**config.mk**
```make
export PLATFORM = ihp-sg13g2
export DESIGN_NAME = alu16_seq
export DESIGN_NICKNAME = d
export VERILOG_FILES = /design/src/rtl/alu16_pkg.sv /design/src/rtl/alu16_bsel.sv /design/src/rtl/alu16_seq.sv
export SDC_FILE = /design/constraint.sdc
export NUM_CORES = 1
export LEC_CHECK = 0
export ABC_AREA = 1
export BUFFER_PORTS_ARGS = -buffer_cell sg13g2_buf_2
export CORE_ASPECT_RATIO = 1.75
export CORE_UTILIZATION = 54
export CTS_BUF_LIST = sg13g2_buf_8
export DETAILED_ROUTE_END_ITERATION = 6
export PLACE_DENSITY = 0.94
export SYNTH_ARGS = -nofsm -noshare
export SYNTH_HDL_FRONTEND = slang
export SYNTH_SLANG_ARGS = --single-unit
```
**constraint.sdc**
```tcl
create_clock -name CLK -period 1.05 [get_ports CLK]
set_input_delay 0.105 -clock CLK [delete_from_list [all_inputs] [get_ports CLK]]
set_output_delay 0.105 -clock CLK [all_outputs]
set_load 0.05 [all_outputs]
```
**src/rtl/alu16_pkg.sv**
```systemverilog
// Shared definitions for the 16-bit arithmetic sequencer.
//   alu16_op_e    : operation encoding presented on the op input
//   alu16_state_e : sequencer states
//   BYTE_ZERO / BYTE_ONES : constant adder operands
package alu16_pkg;

  typedef enum logic [1:0] {
    ALU16_ADD    = 2'd0,   // ADD HL,rr
    ALU16_ADDSPE = 2'd1,   // ADD SP,e (e signed 8-bit)
    ALU16_INC    = 2'd2,   // INC rr
    ALU16_DEC    = 2'd3    // DEC rr
  } alu16_op_e;

  typedef enum logic [1:0] {
    S_IDLE = 2'd0,
    S_LOW  = 2'd1,
    S_HIGH = 2'd2,
    S_DONE = 2'd3
  } alu16_state_e;

  localparam logic [7:0] BYTE_ZERO = 8'h00;
  localparam logic [7:0] BYTE_ONES = 8'hFF;

endpackage

```
**src/rtl/alu16_bsel.sv**
```systemverilog
// Combinational selection of the second adder operand and carry-in for one
// byte pass of a 16-bit operation.
//   op_i       : latched operation
//   hi_pass_i  : 0 = low-byte pass, 1 = high-byte pass
//   lo_c_i     : carry out of the low-byte pass (chained into the high pass)
//   opb_lo_i   : opb[7:0] (also the signed displacement e for ADDSPE)
//   opb_hi_i   : opb[15:8]
//   alu_b_o    : adder operand 2
//   alu_cin_o  : adder carry-in
module alu16_bsel
  import alu16_pkg::*;
(
  input  alu16_op_e  op_i,
  input  logic       hi_pass_i,
  input  logic       lo_c_i,
  input  logic [7:0] opb_lo_i,
  input  logic [7:0] opb_hi_i,
  output logic [7:0] alu_b_o,
  output logic       alu_cin_o
);

  always_comb begin
    // NOTE: every output gets a default before the case so no path leaves a
    // value unassigned, which would otherwise infer a latch.
    alu_b_o   = BYTE_ZERO;
    alu_cin_o = 1'b0;
    if (!hi_pass_i) begin
      unique case (op_i)
        ALU16_ADD:    alu_b_o   = opb_lo_i;
        ALU16_ADDSPE: alu_b_o   = opb_lo_i;
        ALU16_INC:    alu_cin_o = 1'b1;       // +1 through the carry-in
        ALU16_DEC:    alu_b_o   = BYTE_ONES;  // -1 as two's complement 0xFFFF
      endcase
    end else begin
      alu_cin_o = lo_c_i;
      unique case (op_i)
        ALU16_ADD:    alu_b_o = opb_hi_i;
        // Sign extension of e into the upper byte.
        ALU16_ADDSPE: alu_b_o = opb_lo_i[7] ? BYTE_ONES : BYTE_ZERO;
        ALU16_INC:    alu_b_o = BYTE_ZERO;
        ALU16_DEC:    alu_b_o = BYTE_ONES;
      endcase
    end
  end

endmodule

```
**src/rtl/alu16_seq.sv**
```systemverilog
// Sequencer that performs 16-bit ADD HL,rr / ADD SP,e / INC rr / DEC rr on a
// shared 8-bit adder: a low-byte pass, then a high-byte pass with the carry
// chained, then a one-cycle DONE presenting the result and flag updates.
//   CLK, RESET        : clock, synchronous active-high reset
//   start, op, opa, opb : request and operands (latched on acceptance)
//   busy, done, res   : status and 16-bit result (res valid while done)
//   alu_a/alu_b/alu_cin : drive to the external 8-bit adder
//   alu_res/alu_cout/alu_hout : combinational adder results
//   flag_* / wren_*   : flag values and write enables, nonzero only in DONE
module alu16_seq
  import alu16_pkg::*;
(
  input  logic        CLK,
  input  logic        RESET,
  input  logic        start,
  input  logic [1:0]  op,
  input  logic [15:0] opa,
  input  logic [15:0] opb,
  output logic        busy,
  output logic        done,
  output logic [15:0] res,
  output logic [7:0]  alu_a,
  output logic [7:0]  alu_b,
  output logic        alu_cin,
  input  logic [7:0]  alu_res,
  input  logic        alu_cout,
  input  logic        alu_hout,
  output logic        flag_z,
  output logic        flag_n,
  output logic        flag_h,
  output logic        flag_c,
  output logic        wren_z,
  output logic        wren_n,
  output logic        wren_h,
  output logic        wren_c
);

  alu16_state_e state_q, state_d;
  alu16_op_e    op_q;
  logic [15:0]  opa_q, opb_q;
  logic [7:0]   lo_res_q, hi_res_q;
  logic         lo_c_q, lo_h_q, hi_c_q, hi_h_q;

  logic         accept;
  logic [7:0]   bsel_b;
  logic         bsel_cin;

  // Requests are only heard once the previous operation is out of the passes.
  assign accept = start && (state_q == S_IDLE || state_q == S_DONE);

  always_comb begin
    state_d = state_q;
    unique case (state_q)
      S_IDLE: if (accept) state_d = S_LOW;
      S_LOW:  state_d = S_HIGH;
      S_HIGH: state_d = S_DONE;
      S_DONE: state_d = accept ? S_LOW : S_IDLE;
    endcase
  end

  always_ff @(posedge CLK) begin
    // NOTE: sequential state uses non-blocking assignments so every register
    // samples pre-edge values regardless of statement order.
    if (RESET) begin
      state_q  <= S_IDLE;
      op_q     <= ALU16_ADD;
      opa_q    <= '0;
      opb_q    <= '0;
      lo_res_q <= '0;
      lo_c_q   <= 1'b0;
      lo_h_q   <= 1'b0;
      hi_res_q <= '0;
      hi_c_q   <= 1'b0;
      hi_h_q   <= 1'b0;
    end else begin
      state_q <= state_d;
      if (accept) begin
        op_q  <= alu16_op_e'(op);
        opa_q <= opa;
        opb_q <= opb;
      end
      if (state_q == S_LOW) begin
        lo_res_q <= alu_res;
        lo_c_q   <= alu_cout;
        lo_h_q   <= alu_hout;
      end
      if (state_q == S_HIGH) begin
        hi_res_q <= alu_res;
        hi_c_q   <= alu_cout;
        hi_h_q   <= alu_hout;
      end
    end
  end

  alu16_bsel u_bsel (
    .op_i      (op_q),
    .hi_pass_i (state_q == S_HIGH),
    .lo_c_i    (lo_c_q),
    .opb_lo_i  (opb_q[7:0]),
    .opb_hi_i  (opb_q[15:8]),
    .alu_b_o   (bsel_b),
    .alu_cin_o (bsel_cin)
  );

  always_comb begin
    busy    = 1'b0;
    done    = 1'b0;
    res     = '0;
    alu_a   = BYTE_ZERO;
    alu_b   = BYTE_ZERO;
    alu_cin = 1'b0;
    flag_z  = 1'b0;
    flag_n  = 1'b0;
    flag_h  = 1'b0;
    flag_c  = 1'b0;
    wren_z  = 1'b0;
    wren_n  = 1'b0;
    wren_h  = 1'b0;
    wren_c  = 1'b0;
    unique case (state_q)
      S_IDLE: ;
      S_LOW: begin
        busy    = 1'b1;
        alu_a   = opa_q[7:0];
        alu_b   = bsel_b;
        alu_cin = bsel_cin;
      end
      S_HIGH: begin
        busy    = 1'b1;
        alu_a   = opa_q[15:8];
        alu_b   = bsel_b;
        alu_cin = bsel_cin;
      end
      S_DONE: begin
        done = 1'b1;
        res  = {hi_res_q, lo_res_q};
        unique case (op_q)
          // 16-bit add: flags come from bit 11 / bit 15 carries (high pass).
          ALU16_ADD: begin
            flag_h = hi_h_q;
            flag_c = hi_c_q;
            wren_n = 1'b1;
            wren_h = 1'b1;
            wren_c = 1'b1;
          end
          // SP+e: flags come from bit 3 / bit 7 carries (low pass); Z cleared.
          ALU16_ADDSPE: begin
            flag_h = lo_h_q;
            flag_c = lo_c_q;
            wren_z = 1'b1;
            wren_n = 1'b1;
            wren_h = 1'b1;
            wren_c = 1'b1;
          end
          ALU16_INC, ALU16_DEC: ;
        endcase
      end
    endcase
  end

endmodule

```
Word level (Yosys, flattened, before mapping)

Index checks and enable logic that the tools add are counted.

Add/subtract/negate cells: 0
Multiply operators: 0
Div/mod/pow operators: 0
Magnitude comparators: 0
Equal/unequal tests: 7
Shifts and indexed selects: 0
Mux-type cells: 23
Bitwise logic cells: 0
Reductions and logical operators: 6

Operators by type and width:

| operator                                                         | count |
|---|---|
| 8-bit case mux with 2 select lines                               | 2 |
| 8-bit case mux with 4 select lines                               | 1 |
| 8-bit two-way mux                                                | 3 |
| 16-bit two-way mux                                               | 1 |
| 1-bit two-way mux                                                | 12 |
| 2-bit == test (second input constant)                            | 4 |
| 2-bit case mux with 4 select lines                               | 1 |
| 2-bit by 1-bit == test with 1-bit output (second input constant) | 2 |
| 2-bit zero test                                                  | 2 |
| 1-bit case mux with 2 select lines                               | 2 |
| 2-bit OR reduction                                               | 2 |
| 2-bit two-way mux                                                | 1 |
| 2-bit inequality test (second input constant)                    | 1 |
| 1-bit logical AND                                                | 1 |
| 1-bit logical OR                                                 | 1 |

Bits in registers: 56
Bits in latches: 0
Memory bits (writable): 0
ROM bits: 0
Output and inout bits: 43
Logic and storage cells: 46
Memories: 0

Logic depth before layout (Yosys ltp)

Gate-level depths: netlist of run 1.

Word-level depth: 5
Depth in mapped cells: 6
Depth with buffers taken out: 5

Cells and area by module

Synthesis of run 1 repeated with hierarchy kept, for this count alone.

Cell total of the unflattened synthesis: 429
Area, all modules: 6051.0 µm²

By module, submodules not included:

| module     | times used | cells each | area each (µm²) | seq. area each (µm²) |
|---|---|---|---|---|
| alu16_seq  | 1          | 378        | 5610.1          | 2743.4 |
| alu16_bsel | 1          | 51         | 440.9           | 0.0 |

Least setup slack after synthesis of run 1

No wires, ideal clock.

Path type: reg-to-output
Start: register state_q[0]
End: output port flag_c
Data arrival time: 1.336 ns
Data required time: 0.945 ns
Path slack: -0.391 ns
Stages on the path, launching flop included: 5
Buffers on the path: 0
Cells stage by stage: dfrbpq_1 > nand2_2 > nor2_1 > nand2_1 > o21ai_1

Cells in the longest elaborated chain, start to end: 2

Ends and longest elaborated chain:

| element                  | RTL line         | text |
|---|---|---|
| start: declaration       | alu16_seq.sv:38  | `alu16_state_e state_q, state_d;` |
| start signal: assignment | alu16_seq.sv:76  | `state_q <= state_d;` |
| 2-bit == test            | alu16_seq.sv:120 | `unique case (state_q)` |
| 1-bit two-way mux        | alu16_seq.sv:120 |  |
| end: declaration         | alu16_seq.sv:31  | `output logic flag_c,` |

No other way between the ends.

Worst setup path after layout of run 1

Start: register op_q[1]
End: output port alu_b[1]

Cells in the longest elaborated chain, start to end: 5

Ends and longest elaborated chain:

| element                                                                            | RTL line                           | text |
|---|---|---|
| start: declaration                                                                 | alu16_seq.sv:39                    | `alu16_op_e op_q;` |
| start signal: assignment                                                           | alu16_seq.sv:78                    | `op_q <= alu16_op_e'(op);` |
| 2-bit by 1-bit == test with 1-bit output / 2-bit zero test (equally long branches) | alu16_bsel.sv:28, alu16_bsel.sv:36 |  |
| 2-bit OR reduction (no line)                                                       | -                                  |  |
| 8-bit case mux with 2 select lines                                                 | alu16_bsel.sv:28                   | `unique case (op_i)` |
| 8-bit two-way mux *                                                                | alu16_bsel.sv:27                   | `if (!hi_pass_i) begin` |
| 8-bit two-way mux *                                                                | alu16_seq.sv:120                   |  |
| end: declaration                                                                   | alu16_seq.sv:23                    | `output logic [7:0] alu_b,` |

Every way passes the cells marked *; elsewhere a longest branch is shown, timed or not.

==> impl_metrics.toml, run 1 <==
[run_status]
status = "complete, but fails checks"
violations = "design-rule violations, negative setup slack"

[sta]
finalCritPeriodShare = 1.09
drv_fanout = 0
drv_slew = 0
setup_slack_ns = -0.0994
rsz0062_at_grt = "yes"
finalSetupViolCount = 31
period_needed_ns = 1.15
max_clock_freq_mhz = 870
setup_tns_ns = -0.929
finClkSkew_ns = 0.00433
relSlewSlack = 0.928
finalHoldViolations = 0
worst_pin_slew_ns = 0.181

[critical_path]
cp_max_fo = 8
r2r-end = "opb_q[13]$_SDFFE_PP0P_"
worstPathArrival_ns = 1.04
cp-startpoint = "op_q[1]$_SDFFE_PP0P_"
cp-start-kind = "register"
slowest_delay_ns = 0.21
crit_type = "reg2out"
path_cells = "o21ai_1, buf_4, o21ai_1, nand2_1, nand2_2, buf_8"
cp-end-kind = "output pin"
timing.rr.start = "state_q[0]$_SDFFE_PP0P_"
cpMostUsedCell = "o21ai_1"
endpoint = "alu_b[1]"
slowest_stage = "dfrbpq_2"
r2r_cells = 8
cp.required_ns = 0.94
rrSetupSlack_ns = 0

[floorplan]
floorplan.die_area_um2 = 19700
placeableCoreArea_um2 = 10600
fp-row-count = 36
tapCellCount = 0
start_util = 0.553
die_width_um = 114
ios = 90
die-height_um = 173

[yosys]
syn_area_per_cell_um2 = 14.1
synth_top_cell_by_area = "dfrbpq_1"
synthTopCellsByCount = "70 x inv_1, 59 x nand2_1, 56 x dfrbpq_1, 47 x o21ai_1, 36 x nand3_1"
yosys_warnings = 1
syn_inst = 417
ys_types = 23
netlist_top_cells_area = "dfrbpq_1 47%, nand2_1 7.3%, o21ai_1 7.2%, inv_1 6.5%, nor2b_2 6.5%"
ys.flop_type = "dfrbpq_1"
synth_most_common_cell = "inv_1"
yosys_register_bits = 56
syn_area_um2 = 5890
yosysTopAreaCellShare = 0.466
synth_seq_area_share = 0.466

[route]
drc = 1
dr.pass1.iters = 7
dr_total_vias = 3350
vias_per_cell = 5.48
wl_per_cell_um = 24.4
wl_um = 14900
drt_iter0_drc = 312
ant_nets = 0

[clock_network]
numCtsBuffers = 9
cts_tree = "built"
clock_tree.root_cell = "buf_8"
htree_levels = 3
cts_sinks = 56
clockBufferDepth = 2
insertion_delay_ns = 0.18
clk_pin_slew_ns = 0.03

[global_route]
antenna_found_initial = 0
grt-ovfl-total = 0
grt_pass1_vias = 3144
grt_pass1_wl_um = 20600
grt_usage = 0.0942
grt_max_degree = 9

[power_and_ir_drop]
vdd_drop_max_mv = 6.41
p_per_area_nw_per_um2 = 709
leakage_uw = 0.228

[finish]
design_area_um2 = 8460
area_growth_pct = 43.8
fill_cells = 382
fin_nets = 654
fin_cells = 611
n_antenna_cell = 0
drive_above_1_share = 0.381

[min_path]
min_path_type = "in2reg"

[run]
cap_violations = 0

[placed_design]
dp_hpwl_um = 9960
io_buffers = 87
post_dp_cell_area_um2 = 7240
routabilityCongestion = 0.545
dp_cells = 576
==> critical path, delay by kind of cell, from the launching register on <==
family	cells	cell delay, ns
AO/OA/AOI/OAI	2	0.24
flip-flops	1	0.21
AND/OR/NAND/NOR	2	0.14
buffers and inverters	2	0.26
==> flip-flops by register name, indices dropped and copies added (netlist names) <==
register and cells:
lo_res_q 8, opb_q 16, state_q 2, hi_res_q 8
lo_h_q 1, op_q 2, hi_c_q 1, opa_q 16
lo_c_q 1, hi_h_q 1
==> cell families after synthesis <==
group                  Yosys count  synth area share
AND/OR/NAND/NOR                189             0.308
other                            2           0.00247
XOR/XNOR                         1           0.00247
buffers and inverters          100             0.113
flip-flops                      56             0.466
AO/OA/AOI/OAI                   69             0.108
==> layout make-up <==
cell class | instances | area [um^2] | share of cell area
Sequential cell | 56 | 2750 | 0.325
Multi-Input combinational cell | 259 | 2560 | 0.302
Timing Repair Buffer | 152 | 2080 | 0.246
Tie cell | 58 | 421 | 0.0497
Inverter | 71 | 405 | 0.0478
Clock buffer | 9 | 212 | 0.0251
Clock inverter | 6 | 32.7 | 0.00386
==> power by group <==
part           internal, uW  switching (uW)
clock                   649             530
combinational           789             750
sequential             3200            88.6
==> per-stage QoR <==
step	hold slack, ns	utilization	total power [uW]	setup slack (ns)
global placement	0.245	0.680	4440	0.0870
CTS	0.0620	0.740	5760	-0.0305
global route	0.0607	0.795	6220	-0.133
finish	0.0633	0.795	6000	-0.0994
detailed placement	0.245	0.680	4480	-0.00208
floorplan	0.161	-	4160	-0.126
==> repair_timing <==
| item | CTS | global route |
|---|---|---|
| pin swaps | 12 | 7 |
| setup buffers | 10 | 11 |
| hold buffers | 0 | 0 |
| gates resized for setup | 56 | 83 |
| endpoints found under the setup margin | 32 | 72 |
==> worst min path at each step <==
stage / start / to / cells past startpoint
finish: RESET / state_q[1]$_SDFFE_PP0P_ / 2
global route: RESET / state_q[1]$_SDFFE_PP0P_ / 2
detailed placement: RESET / state_q[1]$_SDFFE_PP0P_ / 2
CTS: RESET / state_q[1]$_SDFFE_PP0P_ / 2
floorplan: RESET / state_q[1]$_SDFFE_PP0P_ / 1
global placement: RESET / state_q[1]$_SDFFE_PP0P_ / 2
==> per-layer routing <==
metal	up-vias	share of wire	wire length, um	GRT usage
Metal5	-	0	0	0
Metal4	2	0.094	1410	0.00184
Metal3	194	0.33	4920	0.112
Metal2	1502	0.58	8600	0.277
Metal1	1652	-	-	-
==> layout by cell type, fill, tap and decap left out, drive strengths merged <==
cell type and n:
a21o 1, a21oi 21, buf 161, dfrbpq 56
inv 77, nand2 80, nand2b 16, nand3 36
nor2 5, nor2b 50, nor3 2, o21ai 47
tiehi 56, tielo 2, xnor2 1
No activity file was read; power rests on OpenSTA's default activity.
==> run 2, diff against run 1 <==
Settings changed: REMOVE_ABC_BUFFERS set to 1.
==> impl_metrics.toml, run 2 (same netlist as run 1, synthesis figures left out) <==
[finish]
fin_nets = 652
fin_util = 0.753
largestRegisters = "opa_q (16), opb_q (16)"
area_growth_pct = 36.2
final_cell_mix = "77 x buf_2, 68 x inv_1, 56 x tiehi"
design_area_um2 = 8020
n_antenna_cell = 0
layout_commonest_cell = "buf_2"
drive_above_1_share = 0.360

[sta]
max_clock_freq_mhz = 898
period_needed_ns = 1.11
worst_pin_slew_ns = 0.185
drv_slew = 0
finalHoldViolations = 0
drv_fanout = 0
setup_slack_ns = -0.0635
finalSetupViolCount = 13
rsz0062_at_grt = "yes"
relSlewSlack = 0.926
finalCritPeriodShare = 1.06
finClkSkew_ns = 0.00326
setup_tns_ns = -0.335

[critical_path]
cp_max_fo = 8
crit_type = "reg2out"
worstPathArrival_ns = 1.01
cp-start-kind = "register"
slowest_stage = "dfrbpq_2"
cp-end-kind = "output pin"
cp.required_ns = 0.94
path_cells = "inv_4, nor2_2, buf_8, nand2_1, o21ai_1, buf_4"
slowest_delay_ns = 0.22

[run_status]
violations = "negative setup slack"
status = "complete, but fails checks"

[route]
dr_wl_metal3_um = 4930
wl_per_cell_um = 23.8
dr_total_vias = 3329
wl_um = 14400
dr.pass1.iters = 5
ant_nets = 0
drt_iter0_drc = 303
vias_per_cell = 5.52
drc = 0
dr_wl_metal4_um = 1140
wl_metal2_um = 8290

[floorplan]
die-height_um = 173
die_width_um = 114
start_util = 0.553
placeableCoreArea_um2 = 10600
floorplan.die_area_um2 = 19700
tapCellCount = 0
ios = 90
fp-row-count = 36

[placed_design]
dp_hpwl_um = 9930
routabilityCongestion = 0.486
dp_slack_ns = -0.0179
io_buffers = 87
post_dp_cell_area_um2 = 7190

[clock_network]
clk_pin_slew_ns = 0.03
cts_tree = "built"
htree_levels = 3
holdBufCountCts = 0
clockBufferDepth = 2
numCtsBuffers = 9
clock_tree.root_cell = "buf_8"
cts_sinks = 56
insertion_delay_ns = 0.18

[global_route]
grt_pass1_vias = 3147
grt_usage = 0.0915
grt-ovfl-total = 0
grt_util_metal2 = 0.260
grtUsagemetal3 = 0.117
grt_busiest_layer = "Metal2"
antenna_found_initial = 0
grt_pass1_wl_um = 20000
grt_max_degree = 9
grt_use_metal4 = 0.00161

[power_and_ir_drop]
vdd_drop_max_mv = 6.15
leakage_uw = 0.238
total_power_uw = 5840
p_per_area_nw_per_um2 = 728

[run]
cap_violations = 0

[min_path]
min_path_type = "in2reg"
[run 2: timing repair]
action | CTS | global route
gates resized for setup | 38 | 53
pin swaps | 5 | 10
setup buffers | 5 | 14
endpoints found under the setup margin | 26 | 69
[run 2: final timing paths]
| path | startpoint | end | slack (ns) | cells after the start |
|---|---|---|---|---|
| min | RESET | state_q[1]$_SDFFE_PP0P_ | 0.06 | 2 |
| min reg2reg | lo_h_q$_SDFFE_PP0P_ | lo_h_q$_SDFFE_PP0P_ | 0.31 | 2 |
| max reg2reg | state_q[0]$_SDFFE_PP0P_ | opa_q[14]$_SDFFE_PP0P_ | 0.01 | 7 |
| max | state_q[1]$_SDFFE_PP0P_ | alu_a[4] | -0.06 | 6 |
[run 2: layout make-up]
class / count / area, um^2
Sequential cell: 56 / 2750
Inverter: 71 / 399
Clock buffer: 9 / 212
Fill cell: 427 / 2630
Tie cell: 58 / 421
Timing Repair Buffer: 150 / 1710
Multi-Input combinational cell: 259 / 2520
[run 2: critical path, delay by kind of cell (launching register included)]
family                 cells  cell delay, ns
buffers and inverters      3            0.34
AND/OR/NAND/NOR            2            0.20
flip-flops                 1            0.22
AO/OA/AOI/OAI              1            0.07
[run 2: per-stage QoR]
step	instances	hold slack [ns]
2_1_floorplan	444	0.161
3_3_place_gp	575	0.244
3_5_place_dp	575	0.242
4_1_cts	589	0.0484
5_1_grt	603	0.0535
6_report	603	0.0605
[run 2: report_power, final]
group          internal (uW)  switching, uW  total, uW
Clock                    631            502       1130
Combinational            690            733       1420
Sequential              3200           84.7       3280
[run 2: routing by layer]
layer / part of all wire / vias to the layer above
Metal3: 0.34 / 165
Metal1: - / 1639
Metal4: 0.079 / 0
Metal2: 0.58 / 1525
Metal5: 0 / -
==> run 3, diff against run 2 <==
Settings changed: PLACE_DENSITY 0.94 to 0.79, SKIP_CTS_REPAIR_TIMING set to 1.
==> impl_metrics.toml, run 3 (same netlist as run 1, synthesis figures left out) <==
[route]
dr_total_vias = 2927
vias_per_cell = 4.99
drt_iter0_drc = 158
wl_um = 12400
wl_per_cell_um = 21.0
dr.pass1.iters = 4
ant_nets = 0
drc = 0

[global_route]
antenna_found_initial = 0
grt_max_degree = 9
grt_usage = 0.0829
grt_pass1_vias = 2976
grt_pass1_wl_um = 18400
grt-ovfl-total = 0

[sta]
worst_pin_slew_ns = 0.184
drv_fanout = 0
finalSetupViolCount = 3
whs_ns = 0.0770
rsz0062_at_grt = "yes"
finClkSkew_ns = 0.00262
finalHoldViolations = 0
setup_slack_ns = -0.0449
relSlewSlack = 0.927
period_needed_ns = 1.09
max_clock_freq_mhz = 913
finalCritPeriodShare = 1.04
drv_slew = 0

[placed_design]
dp_cells = 572
routabilityCongestion = 0.483
dp_hpwl_um = 9470
post_dp_cell_area_um2 = 7260
io_buffers = 87

[floorplan]
placeableCoreArea_um2 = 10600
tapCellCount = 0
die_width_um = 114
start_util = 0.553
floorplan.die_area_um2 = 19700
ios = 90
die-height_um = 173
fp-row-count = 36

[power_and_ir_drop]
leakage_uw = 0.232
total_power_uw = 5750
p_per_area_nw_per_um2 = 728
vdd_drop_max_mv = 11.9

[clock_network]
numCtsBuffers = 9
clk_pin_slew_ns = 0.03
cts_tree = "built"
htree_levels = 3
clockBufferDepth = 2
insertion_delay_ns = 0.17
clock_tree.root_cell = "buf_8"
cts_sinks = 56

[min_path]
min_path_type = "in2reg"

[critical_path]
worstPathArrival_ns = 0.99
cp_max_fo = 6
cp.required_ns = 0.94
cp-start-kind = "register"
cp-end-kind = "output pin"
crit_type = "reg2out"

[finish]
fill_cells = 502
largestRegisters = "opa_q (16), opb_q (16)"
fin_nets = 636
fin_util = 0.743
fin_cells = 587
drive_above_1_share = 0.376
area_growth_pct = 34.3
final_cell_mix = "83 x buf_2, 68 x inv_1, 56 x tiehi"
design_area_um2 = 7910
n_antenna_cell = 0
layout_commonest_cell = "buf_2"

[run_status]
violations = "negative setup slack"
status = "complete, but fails checks"

[run]
cap_violations = 0
-- run 3: cell count changes in the layout (fill, tap and decap cells not counted), sizes merged --
cell,previous run,this run
buf,159,143
-- run 3: metal layers --
metal	GRT usage	wire length (um)
Metal2	0.223	7210
Metal3	0.116	4540
Metal4	0.00207	599
Metal5	0	0
-- run 3: layout make-up --
| cell class | instances | area, um^2 | share of cell area |
|---|---|---|---|
| Inverter | 71 | 399 | 0.0505 |
| Sequential cell | 56 | 2750 | 0.348 |
| Clock buffer | 9 | 212 | 0.0268 |
| Timing Repair Buffer | 134 | 1590 | 0.201 |
| Tie cell | 58 | 421 | 0.0532 |
| Multi-Input combinational cell | 259 | 2530 | 0.320 |
-- run 3: critical path, stage by stage, from the launching register on --
cell      delay [ns]
dfrbpq_2        0.21
inv_4           0.03
nor2_2          0.11
buf_8           0.12
buf_8           0.08
nand2_1         0.07
nand2_1         0.09
buf_8           0.11
-- run 3: power by group --
part | total, uW | switching (uW) | internal, uW
Combinational | 1360 | 685 | 675
Clock | 1110 | 483 | 631
Sequential | 3280 | 80.2 | 3200
-- run 3: per-stage QoR --
stage,setup WS [ns],TNS (ns)
after detailed placement,0.0341,0
after global placement,0.0457,0
after floorplan,-1.16,-49.73
after CTS,-0.172,-2.41
after global routing,-0.151,-1.04
final,-0.0449,-0.0707
-- run 3: final timing paths --
path | start | endpoint | slack (ns) | depth (start not counted)
max | state_q[1]$_SDFFE_PP0P_ | alu_b[0] | -0.04 | 7
min | RESET | state_q[1]$_SDFFE_PP0P_ | 0.08 | 2
max reg2reg | state_q[1]$_SDFFE_PP0P_ | opa_q[5]$_SDFFE_PP0P_ | 0.08 | 6
min reg2reg | lo_c_q$_SDFFE_PP0P_ | lo_c_q$_SDFFE_PP0P_ | 0.31 | 2
